### src/rtl/poly_eval_arbiter.sv
// rtl/poly_eval_arbiter.sv - round-robin shared Horner evaluator for a cubic polynomial
module poly_eval_arbiter #(
    parameter int W     = 16,
    parameter int N_REQ = 3
) (
    input  logic               clk,
    input  logic               rst_n,
    input  logic               cfg_we,
    input  logic [1:0]         cfg_sel,
    input  logic [W-1:0]       cfg_data,
    output logic               cfg_err,
    input  logic [N_REQ-1:0]   req,
    input  logic [N_REQ*W-1:0] x_in,
    output logic [N_REQ-1:0]   gnt,
    output logic [N_REQ-1:0]   done,
    output logic [W-1:0]       value,
    output logic               busy
);

    localparam int IW = (N_REQ > 1) ? $clog2(N_REQ) : 1;

    typedef enum logic [1:0] {
        S_IDLE,
        S_CALC,
        S_DONE
    } state_t;

    state_t               state_q, state_d;
    logic [1:0]           step_q, step_d;
    logic [W-1:0]         acc_q, acc_d;
    logic [W-1:0]         x_q, x_d;
    logic [3:0][W-1:0]    coef_q, coef_d;
    logic [N_REQ-1:0]     gnt_q, gnt_d;
    logic [N_REQ-1:0]     done_q, done_d;
    logic [W-1:0]         value_q, value_d;
    logic [IW-1:0]        last_q, last_d;
    logic                 cfg_err_q, cfg_err_d;

    logic                 found;
    int                   idx;
    int                   win;
    logic [W-1:0]         step_coef;

    // Round-robin scan starting one past the previous winner.
    always_comb begin
        found = 1'b0;
        idx   = 0;
        win   = 0;
        for (int k = 1; k <= N_REQ; k++) begin
            idx = int'(last_q) + k;
            if (idx >= N_REQ) idx = idx - N_REQ;
            if (!found && req[idx]) begin
                found = 1'b1;
                win   = idx;
            end
        end
    end

    always_comb begin
        case (step_q)
            2'd0:    step_coef = coef_q[2];
            2'd1:    step_coef = coef_q[1];
            default: step_coef = coef_q[0];
        endcase
    end

    always_comb begin
        state_d   = state_q;
        step_d    = step_q;
        acc_d     = acc_q;
        x_d       = x_q;
        coef_d    = coef_q;
        gnt_d     = gnt_q;
        done_d    = '0;
        value_d   = value_q;
        last_d    = last_q;
        cfg_err_d = cfg_we && (state_q != S_IDLE);

        case (state_q)
            S_IDLE: begin
                // A config write takes the cycle; any pending request waits.
                if (cfg_we) begin
                    coef_d[cfg_sel] = cfg_data;
                end else if (found) begin
                    x_d        = x_in[win*W +: W];
                    acc_d      = coef_q[3];
                    gnt_d      = '0;
                    gnt_d[win] = 1'b1;
                    last_d     = IW'(win);
                    step_d     = 2'd0;
                    state_d    = S_CALC;
                end
            end
            S_CALC: begin
                acc_d  = acc_q * x_q + step_coef;
                step_d = step_q + 2'd1;
                if (step_q == 2'd2) state_d = S_DONE;
            end
            S_DONE: begin
                value_d = acc_q;
                done_d  = gnt_q;
                gnt_d   = '0;
                state_d = S_IDLE;
            end
            default: state_d = S_IDLE;
        endcase
    end

    always_ff @(posedge clk or negedge rst_n) begin
        if (!rst_n) begin
            state_q   <= S_IDLE;
            step_q    <= 2'd0;
            acc_q     <= '0;
            x_q       <= '0;
            coef_q    <= '0;
            gnt_q     <= '0;
            done_q    <= '0;
            value_q   <= '0;
            last_q    <= IW'(N_REQ - 1);
            cfg_err_q <= 1'b0;
        end else begin
            state_q   <= state_d;
            step_q    <= step_d;
            acc_q     <= acc_d;
            x_q       <= x_d;
            coef_q    <= coef_d;
            gnt_q     <= gnt_d;
            done_q    <= done_d;
            value_q   <= value_d;
            last_q    <= last_d;
            cfg_err_q <= cfg_err_d;
        end
    end

    assign gnt     = gnt_q;
    assign done    = done_q;
    assign value   = value_q;
    assign cfg_err = cfg_err_q;
    assign busy    = (state_q != S_IDLE);

endmodule

### config.mk
export PLATFORM = ihp-sg13g2
export DESIGN_NAME = poly_eval_arbiter
export DESIGN_NICKNAME = d
export VERILOG_FILES = /design/src/rtl/poly_eval_arbiter.sv
export SDC_FILE = /design/constraint.sdc
export NUM_CORES = 1
export LEC_CHECK = 0
export BUFFER_PORTS_ARGS = -buffer_cell sg13g2_buf_2
export CAP_MARGIN = 10
export CORE_MARGIN = 24
export CORE_UTILIZATION = 51
export CTS_CLUSTER_DIAMETER = 30
export DETAILED_ROUTE_END_ITERATION = 12
export GPL_TIMING_DRIVEN = 0
export PLACE_DENSITY_LB_ADDON = 0.1
export SKIP_LAST_GASP = 1
export SYNTH_ARGS = -nofsm -noshare
export SYNTH_HDL_FRONTEND = slang
export SYNTH_SLANG_ARGS = --single-unit
### constraint.sdc
create_clock -name clk -period 2.71 [get_ports clk]
set_input_delay 0.542 -clock clk [delete_from_list [all_inputs] [get_ports clk]]
set_output_delay 0.542 -clock clk [all_outputs]
set_load 0.01 [all_outputs]
==> results.ini, run 1 <==
[route]
avgRoutedWirePerCell_um = 27.9
vias = 11400
postRouteAntennaNets = 0
drtIter0Drc = 892
dr.pass1.iters = 5
metal4WireLength_mm = 3.24
drc = 0
wl_metal2_mm = 26.4
wl_metal3_mm = 22.2
routed_wl_mm = 51.9
vias_per_cell = 6.16

[clocking]
root_buffer = buf_8
cts_tree = built
htree_num_levels = 5
clock-sinks = 125
clkTransAtPathRegs_ns = 0.02
clk_latency_ns = 0.36
cts_made_buffers = 49
clockBufferDepth = 3

[sta]
worstMarginPinSlew_ns = 0.351
fin_ws_ns = -0.740
hold_viol = 0
rsz0062_at_grt = yes
finClkSkew_ns = 0.00939
slew_headroom = 0.860
fmax_ghz = 0.290
drv_slew = 0
drv_fanout = 1
finalSetupViolations = 10
period_needed_ns = 3.45
period_share = 1.27

[final_layout]
drive_gt1_frac = 0.151
stdcell_count = 1859
fin_util = 0.638
nets = 1930
syn2layout_area_growth_pct = 23.1
nFillCells = 2085
diodes = 0

[place]
dp.cells = 1661
place.gp.congestion = 0.534
io_buffers = 94
dp_hpwl_mm = 40.3

[synth]
synth_compound_area_frac = 0.155
yosysSeqAreaShare = 0.303
synth_comb_area_leader = simple AND/OR/NAND/NOR gates
ys_ff_latch = 125
ys.warnings.count = 1
yosys-top-cells-count = nand2_1, xnor2_1, o21ai_1
ys.flop_type = dfrbpq_1
syn-instance-count = 1484
synth_area_leaders = dfrbpq_1, xnor2_1, nand2_1
synth.largest_area_cell = dfrbpq_1
synthXorXnorAreaFrac = 0.176
syn_area_per_cell_um2 = 13.6
synth_top_area_frac = 0.303
synth.most_common_cell = nand2_1
ys_types = 34
synthSimpleGateAreaFrac = 0.209
synthMuxAreaShare = 0.0861
syn-cell-area_mm2 = 0.0202
synth_nets = 1556

[outcome]
outcome = finished, violations left
violations = fanout limit, setup timing

[floorplanning]
pin_count = 96
rows = 52
die-area_mm2 = 0.0611
fp.dieH_um = 247
die_w_um = 247
initial_core_util = 0.518
nWellTaps = 0
core_area_mm2 = 0.0391

[global_routing]
grt_overflow = 0
track_usage = 0.113
grt_pass1_vias = 11400
grt_pass1_wl_mm = 79.8
antenna_found_initial = 0
grt_max_degree = 17

[job]
drv_cap = 0

[worst_setup_path]
cp.required_ns = 2.93
reg2reg_to = acc_q[15]$_DFFE_PN0P_
worstReg2RegStart = step_q[0]$_DFFE_PN0P_
criticalPathCategory = flip-flop to flip-flop
reg2reg_setup_slack_ns = -0.74
path_max_fanout = 6
cp.arrival_ns = 3.67
worst-r2r-cell-count = 25
startpoint_type = flip-flop
endpoint_kind = flip-flop

[worst_hold_path]
hold_depth = 1
hold_class = flip-flop to flip-flop
holdPathEnd = done[0]$_DFF_PN0_
holdCritStartpoint = gnt[0]$_DFFE_PN0P_

sequential cells by signal, summed over array words and instances (netlist names):
signal	count
coef_q	64
x_q	16
last_q	2
state_q	2
step_q	2
done	3
acc_q	16
value	16
gnt	3
cfg_err	1
cell families (layout without fill, tap and decap cells):
| group | after synthesis | after routing |
|---|---|---|
| flops | 125 | 125 |
| buf+inv | 185 | 560 |
| compound gates | 317 | 317 |
| xor+xnor | 245 | 245 |
| mux | 96 | 96 |
| simple gates | 516 | 516 |
timing repair:
item | CTS | global route
setup buffers | 193 | 30
hold endpoints to repair | 0 | 0
gates resized for setup | 99 | 28
pin swaps | 90 | 60
setup endpoints to repair | 11 | 13
hold buffers | 0 | 0
final cells by class:
class	count	area, um2	share of cell area
flip-flops and latches	125	6130	0.246
clock inverters	3	16.3	0.000656
plain buffers	114	1120	0.0449
repair buffers	329	3040	0.122
multi-input cells	1174	12700	0.512
clock buffers	49	1500	0.0604
inverters	65	357	0.0144
cells in the final DEF (no fill, tap or decap), drive strengths merged:
| cell type | instances |
|---|---|
| a21o | 24 |
| a21oi | 65 |
| a221oi | 13 |
| a22oi | 43 |
| and2 | 40 |
| and3 | 6 |
| and4 | 3 |
| buf | 492 |
| dfrbpq | 125 |
| inv | 68 |
| mux2 | 96 |
| nand2 | 240 |
| nand2b | 30 |
| nand3 | 11 |
| nand3b | 4 |
| nand4 | 16 |
| nor2 | 81 |
| nor2b | 30 |
| nor3 | 13 |
| nor4 | 2 |
| o21ai | 172 |
| or2 | 36 |
| or3 | 2 |
| or4 | 2 |
| xnor2 | 181 |
| xor2 | 64 |
per-layer routing:
| layer | vias to the layer above | GRT usage | part of all wire |
|---|---|---|---|
| Metal1 | 5753 | - | - |
| Metal2 | 5269 | 0.291 | 0.51 |
| Metal3 | 417 | 0.169 | 0.43 |
| Metal4 | 6 | 0.00494 | 0.062 |
| Metal5 | - | 0 | 0.00075 |
through the flow:
stage / cell area (um2) / worst slack [ns] / setup TNS [ns] / hold slack (ns)
after floorplan: 20200 / -0.124 / -0.315 / 0.263
after global placement: 21100 / -1.08 / -6.78 / 0.288
after detailed placement: 21700 / -1.32 / -9.62 / 0.291
after CTS: 25000 / -0.558 / -5.16 / 0.301
after global routing: 24900 / -0.965 / -7.34 / 0.316
final: 24900 / -0.740 / -4.80 / 0.295
critical path, cell delays in order, from the launching register on:
cell	delay [ns]
dfrbpq_2	0.21
buf_16	0.09
mux2_1	0.15
o21ai_1	0.16
buf_2	0.14
xnor2_1	0.12
nand3_1	0.15
buf_1	0.10
a22oi_1	0.11
buf_2	0.13
buf_8	0.07
or2_1	0.09
a21oi_2	0.09
o21ai_1	0.13
nand4_1	0.13
buf_2	0.12
a221oi_1	0.17
buf_2	0.14
a21oi_2	0.07
o21ai_1	0.15
a221oi_1	0.14
a21oi_2	0.10
o21ai_1	0.08
a22oi_1	0.09
xnor2_1	0.18
a221oi_1	0.17
worst max-delay path by stage:
stage                           from                    end  slack (ns)  depth (start not counted)
2_1_floorplan     x_q[4]$_DFFE_PN0P_  acc_q[15]$_DFFE_PN0P_       -0.12                         20
3_3_place_gp   step_q[0]$_DFFE_PN0P_  acc_q[15]$_DFFE_PN0P_       -1.08                         19
3_5_place_dp      x_q[1]$_DFFE_PN0P_  acc_q[15]$_DFFE_PN0P_       -1.32                         24
4_1_cts        step_q[0]$_DFFE_PN0P_  acc_q[15]$_DFFE_PN0P_       -0.56                         24
5_1_grt        step_q[0]$_DFFE_PN0P_  acc_q[15]$_DFFE_PN0P_       -0.96                         25
6_report       step_q[0]$_DFFE_PN0P_  acc_q[15]$_DFFE_PN0P_       -0.74                         25
Power of run 1 is not shown: default switching activity piles up to over one toggle a cycle in this logic, so the estimate is an artifact.
==> run 2, diff against run 1 <==
Clock period 2.71 ns to 4 ns, I/O delays scaled along.
==> results.ini, run 2 (same netlist as run 1, synthesis figures left out) <==
[outcome]
outcome = finished, violations left
violations = fanout limit

[worst_setup_path]
path_max_fanout = 8  ; +2
crit_chain = buf_4, buf_1, buf_2, buf_1, a21oi_1, o21ai_1, buf_2, xor2_1, xnor2_1, xor2_1, xnor2_1, xnor2_1, xnor2_1, a221oi_1, buf_2, nor3_2, o21ai_1, a221oi_1, a21oi_2, o21ai_1, a22oi_1, xnor2_1, a221oi_1
cp.required_ns = 4.22  ; +1.29 ns
endpoint_kind = flip-flop
cp.arrival_ns = 3.94  ; +0.27 ns
cp_slowest_cell = a221oi_1
crit_top_cell = xnor2_1
criticalPathCategory = flip-flop to flip-flop
crit_path_max_incr_delay_ns = 0.25  ; +0.04 ns
startpoint_type = flip-flop

[route]
metal4WireLength_mm = 3.05  ; -5.7%
dr.pass1.iters = 5  ; unchanged
wl_metal3_mm = 21.6  ; -2.6%
drc = 0  ; unchanged
vias_per_cell = 6.23  ; +1.2%
drtIter0Drc = 874  ; -2.0%
avgRoutedWirePerCell_um = 28.5  ; +2.2%
wl_metal2_mm = 24.4  ; -7.5%
routed.top_layer = Metal5
vias = 10700  ; -6.3%
routed_wl_mm = 49.1  ; -5.4%
postRouteAntennaNets = 0  ; unchanged

[final_layout]
final_design_area_no_fill_mm2 = 0.0233  ; -6.4%
seqCellArea_mm2 = 0.00612  ; about the same
syn2layout_area_growth_pct = 15.2
diodes = 0  ; unchanged
drive_gt1_frac = 0.118  ; -0.0332
nets = 1792  ; -7.2%
largest_reg_flops = 64  ; unchanged
nFillCells = 2142  ; +2.7%
top_register = coef_q
final_common_cell = nand2_1
stdcell_count = 1721  ; -7.4%
multiInputGateArea_mm2 = 0.0127  ; -0.56%
layout.cells.most_common_list = nand2_1, xnor2_1, o21ai_1

[sta]
finClkSkew_ns = 0.00783  ; -0.00156 ns
worstMarginPinSlew_ns = 0.349  ; -0.00161 ns
hold_viol = 0  ; unchanged
period_share = 0.930  ; -0.343
period_needed_ns = 3.72  ; +0.271 ns
fmax_ghz = 0.269  ; -7.3%
slew_headroom = 0.861  ; about the same
finalSetupViolations = 0  ; -10
fin_ws_ns = 0.279  ; +1.02 ns
whs_ns = 0.298  ; +0.00314 ns
drv_fanout = 1  ; unchanged
rsz0062_at_grt = yes
drv_slew = 0  ; unchanged

[floorplanning]
die-area_mm2 = 0.0611  ; unchanged
rows = 52  ; unchanged
die_w_um = 247  ; unchanged
core_area_mm2 = 0.0391  ; unchanged
nWellTaps = 0  ; unchanged
pin_count = 96  ; unchanged
initial_core_util = 0.518  ; unchanged
fp.dieH_um = 247  ; unchanged

[global_routing]
grt_pass1_vias = 10700  ; -5.6%
grt_pass1_wl_mm = 73.9  ; -7.4%
grt_overflow = 0  ; unchanged
antenna_found_initial = 0  ; unchanged
grt_max_degree = 17  ; unchanged
track_usage = 0.105  ; -0.00808

[clocking]
hold_buffers = 0  ; unchanged
clock-sinks = 125  ; unchanged
clkTransAtPathRegs_ns = 0.02  ; about the same
clockBufferDepth = 3  ; unchanged
clk_latency_ns = 0.36  ; about the same
cts_tree = built
htree_num_levels = 5  ; unchanged
cts_made_buffers = 49  ; unchanged
root_buffer = buf_8

[job]
drv_cap = 0  ; unchanged

[place]
dp.cells = 1662  ; +0.060%
io_buffers = 94  ; unchanged
dp_hpwl_mm = 40.3  ; about the same
pre_cts_ws_ns = -0.00583  ; +1.31 ns
place_area_mm2 = 0.0217  ; about the same
place.gp.congestion = 0.527  ; -1.3%

[worst_hold_path]
hold_class = flip-flop to flip-flop

-- run 2: worst paths after layout --
path                                             from                endpoint  slack, ns  depth (start not counted)
min in group asynchronous                       rst_n  state_q[1]$_DFFE_PN0P_       0.96                          3
worst max register to register  step_q[0]$_DFFE_PN0P_   acc_q[15]$_DFFE_PN0P_       0.28                         23
worst max-delay path            step_q[0]$_DFFE_PN0P_   acc_q[15]$_DFFE_PN0P_       0.28                         23
worst min-delay path            value[13]$_DFFE_PN0P_   value[13]$_DFFE_PN0P_       0.30                          2
worst min register to register  value[13]$_DFFE_PN0P_   value[13]$_DFFE_PN0P_       0.30                          2
max in group asynchronous                       rst_n  coef_q[38]$_DFFE_PN0P_       2.48                          5
-- run 2: routing by layer --
| metal | vias to the layer above | GRT usage |
|---|---|---|
| Metal1 | 5477 | - |
| Metal2 | 4884 | 0.252 |
| Metal5 | - | 0 |
| Metal4 | 4 | 0.0102 |
| Metal3 | 355 | 0.167 |
-- run 2: final cells by class --
type                    count  share of cell area
inverters                  65              0.0152
clock buffers              49              0.0646
multi-input cells        1174               0.544
repair buffers            185              0.0659
flip-flops and latches    125               0.263
plain buffers             120              0.0472
clock inverters             3            0.000701
-- run 2: critical path: cells and delay by family (launching register included) --
| family | cells | cell delay, ns |
|---|---|---|
| AO/OA/AOI/OAI | 9 | 1.17 |
| XOR/XNOR | 7 | 1.18 |
| buffers and inverters | 6 | 0.91 |
| AND/OR/NAND/NOR | 1 | 0.12 |
| flip-flops | 1 | 0.18 |
-- run 2: repair_timing --
item	4_1_cts	5_1_grt
resized for setup	0	8
setup buffers	1	6
pin swaps	1	6
setup endpoints to repair	1	5
-- run 2: stage by stage --
step                TNS (ns)   util
floorplan                  0      -
global placement           0  0.540
detailed placement  -0.00583  0.555
CTS                        0  0.594
global route          -0.150  0.597
finish                     0  0.597
Power of run 2 is left out for the same reason.
==> run 3, diff against run 2 <==
Settings changed: REMOVE_ABC_BUFFERS from default to 1.
==> results.ini, run 3 (same netlist as run 1, synthesis figures left out) <==
[sta]
finalSetupViolations = 0  ; unchanged
slew_headroom = 0.860  ; about the same
setup-tns-final_ns = 0  ; unchanged
rsz0062_at_grt = no
hold_viol = 0  ; unchanged
drv_slew = 0  ; unchanged
finClkSkew_ns = 0.0136  ; +0.00574 ns
period_share = 0.936  ; +0.00619
fmax_ghz = 0.267  ; -0.66%
worstMarginPinSlew_ns = 0.350  ; +0.00104 ns
drv_fanout = 1  ; unchanged
period_needed_ns = 3.75  ; +0.0248 ns

[route]
avgRoutedWirePerCell_um = 28.0  ; -1.8%
wl_metal2_mm = 24.7  ; +1.2%
postRouteAntennaNets = 0  ; unchanged
vias_per_cell = 6.21  ; -0.33%
dr.pass1.iters = 5  ; unchanged
drc = 0  ; unchanged
metal4WireLength_mm = 1.97  ; -35%
drtIter0Drc = 575  ; -34%
wl_metal3_mm = 19.7  ; -8.9%
routed_wl_mm = 46.4  ; -5.5%
vias = 10300  ; -4.1%

[clocking]
clkTransAtPathRegs_ns = 0.03  ; about the same
clock-sinks = 125  ; unchanged
clk_latency_ns = 0.37  ; about the same
cts_tree = built
htree_num_levels = 5  ; unchanged
cts_made_buffers = 49  ; unchanged
root_buffer = buf_8
clockBufferDepth = 3  ; unchanged

[worst_setup_path]
endpoint_kind = flip-flop
criticalPathCategory = flip-flop to flip-flop
path_max_fanout = 8  ; unchanged
worst-r2r-cell-count = 22  ; -4.3%
cp.arrival_ns = 3.98  ; +0.04 ns
cp.required_ns = 4.23  ; about the same
worstReg2RegStart = acc_q[0]$_DFFE_PN0P_
reg2reg_setup_slack_ns = 0.25  ; -0.02 ns
startpoint_type = flip-flop
reg2reg_to = acc_q[15]$_DFFE_PN0P_

[job]
drv_cap = 0  ; unchanged

[outcome]
outcome = finished, violations left
violations = fanout limit

[final_layout]
nets = 1727  ; -3.6%
diodes = 0  ; unchanged
largest_reg_flops = 64  ; unchanged
syn2layout_area_growth_pct = 11.7
nFillCells = 2188  ; +2.1%
drive_gt1_frac = 0.0984  ; -0.0195
layout.cells.most_common_list = nand2_1, xnor2_1, o21ai_1
final_common_cell = nand2_1
top_register = coef_q
fin_util = 0.578  ; -0.0182

[global_routing]
grt_pass1_vias = 9968  ; -7.1%
track_usage = 0.0986  ; -0.00636
grt_pass1_wl_mm = 70.2  ; -5.0%
antenna_found_initial = 0  ; unchanged
grt_overflow = 0  ; unchanged
grt_max_degree = 17  ; unchanged

[worst_hold_path]
holdCritStartpoint = value[15]$_DFFE_PN0P_
holdPathEnd = value[15]$_DFFE_PN0P_
hold_depth = 2  ; unchanged
hold_class = flip-flop to flip-flop

[floorplanning]
pin_count = 96  ; unchanged
die_w_um = 247  ; unchanged
core_area_mm2 = 0.0391  ; unchanged
nWellTaps = 0  ; unchanged
die-area_mm2 = 0.0611  ; unchanged
initial_core_util = 0.518  ; unchanged
rows = 52  ; unchanged
fp.dieH_um = 247  ; unchanged

[place]
place.gp.congestion = 0.472  ; -10%
dp_hpwl_mm = 37.1  ; -7.8%
io_buffers = 95  ; +1.1%

run 3: cell count changes in the layout (fill, tap and decap cells not counted), sizes merged:
cell,previous run,this run
buf,354,289
run 3: timing repair:
item | 4_1_cts | 5_1_grt
hold endpoints to repair | 0 | 0
setup buffers | 0 | 16
resized for setup | 0 | 8
setup endpoints to repair | 0 | 5
hold buffers | 0 | 0
run 3: area by class of cell:
type                       count  area [um2]  share of cell area
clock buffer                  49        1500              0.0666
inverter                      65         354              0.0157
clock inverter                 3        16.3            0.000723
timing repair buffer         240        1930              0.0856
multi-input combinational   1174       12700               0.560
sequential                   125        6120               0.271
run 3: worst max path at each step:
stage / cells after the start / from / end / slack, ns
after CTS: 21 / x_q[1]$_DFFE_PN0P_ / acc_q[14]$_DFFE_PN0P_ / 0.04
after global placement: 18 / step_q[0]$_DFFE_PN0P_ / acc_q[15]$_DFFE_PN0P_ / 0.12
after detailed placement: 21 / x_q[1]$_DFFE_PN0P_ / acc_q[15]$_DFFE_PN0P_ / 0.09
after global routing: 22 / acc_q[0]$_DFFE_PN0P_ / acc_q[15]$_DFFE_PN0P_ / 0.009
final: 22 / acc_q[0]$_DFFE_PN0P_ / acc_q[15]$_DFFE_PN0P_ / 0.25
after floorplan: 18 / acc_q[2]$_DFFE_PN0P_ / acc_q[15]$_DFFE_PN0P_ / 0.88
run 3: per-layer routing:
layer / track usage / share of wire
Metal3: 0.150 / 0.42
Metal5: 0 / 0
Metal4: 0 / 0.042
Metal2: 0.255 / 0.53
run 3: critical path, stage by stage (launching register included):
cell and delay, ns:
dfrbpq_1 0.25, buf_1 0.18, buf_1 0.23, buf_1 0.21, o21ai_1 0.10, a221oi_1 0.20, xor2_1 0.22, nand2b_1 0.19
xnor2_1 0.13, xnor2_1 0.11, buf_2 0.14, mux2_1 0.18, a22oi_1 0.10, a221oi_1 0.11, buf_2 0.12, nor3_2 0.15
o21ai_1 0.12, a221oi_1 0.25, a21oi_2 0.12, o21ai_1 0.13, a22oi_1 0.09, xnor2_1 0.12, a221oi_1 0.13
run 3: stage by stage:
| step | setup slack (ns) | cells | hold slack (ns) | area (um2) |
|---|---|---|---|---|
| after CTS | 0.0446 | 1641 | 0.285 | 22500 |
| after floorplan | 0.881 | 1364 | 0.263 | 19100 |
| final | 0.254 | 1656 | 0.281 | 22600 |
| after global placement | 0.121 | 1459 | 0.273 | 20000 |
| after detailed placement | 0.0854 | 1589 | 0.278 | 20900 |
| after global routing | 0.00908 | 1656 | 0.310 | 22600 |
Power of run 3 is left out for the same reason.
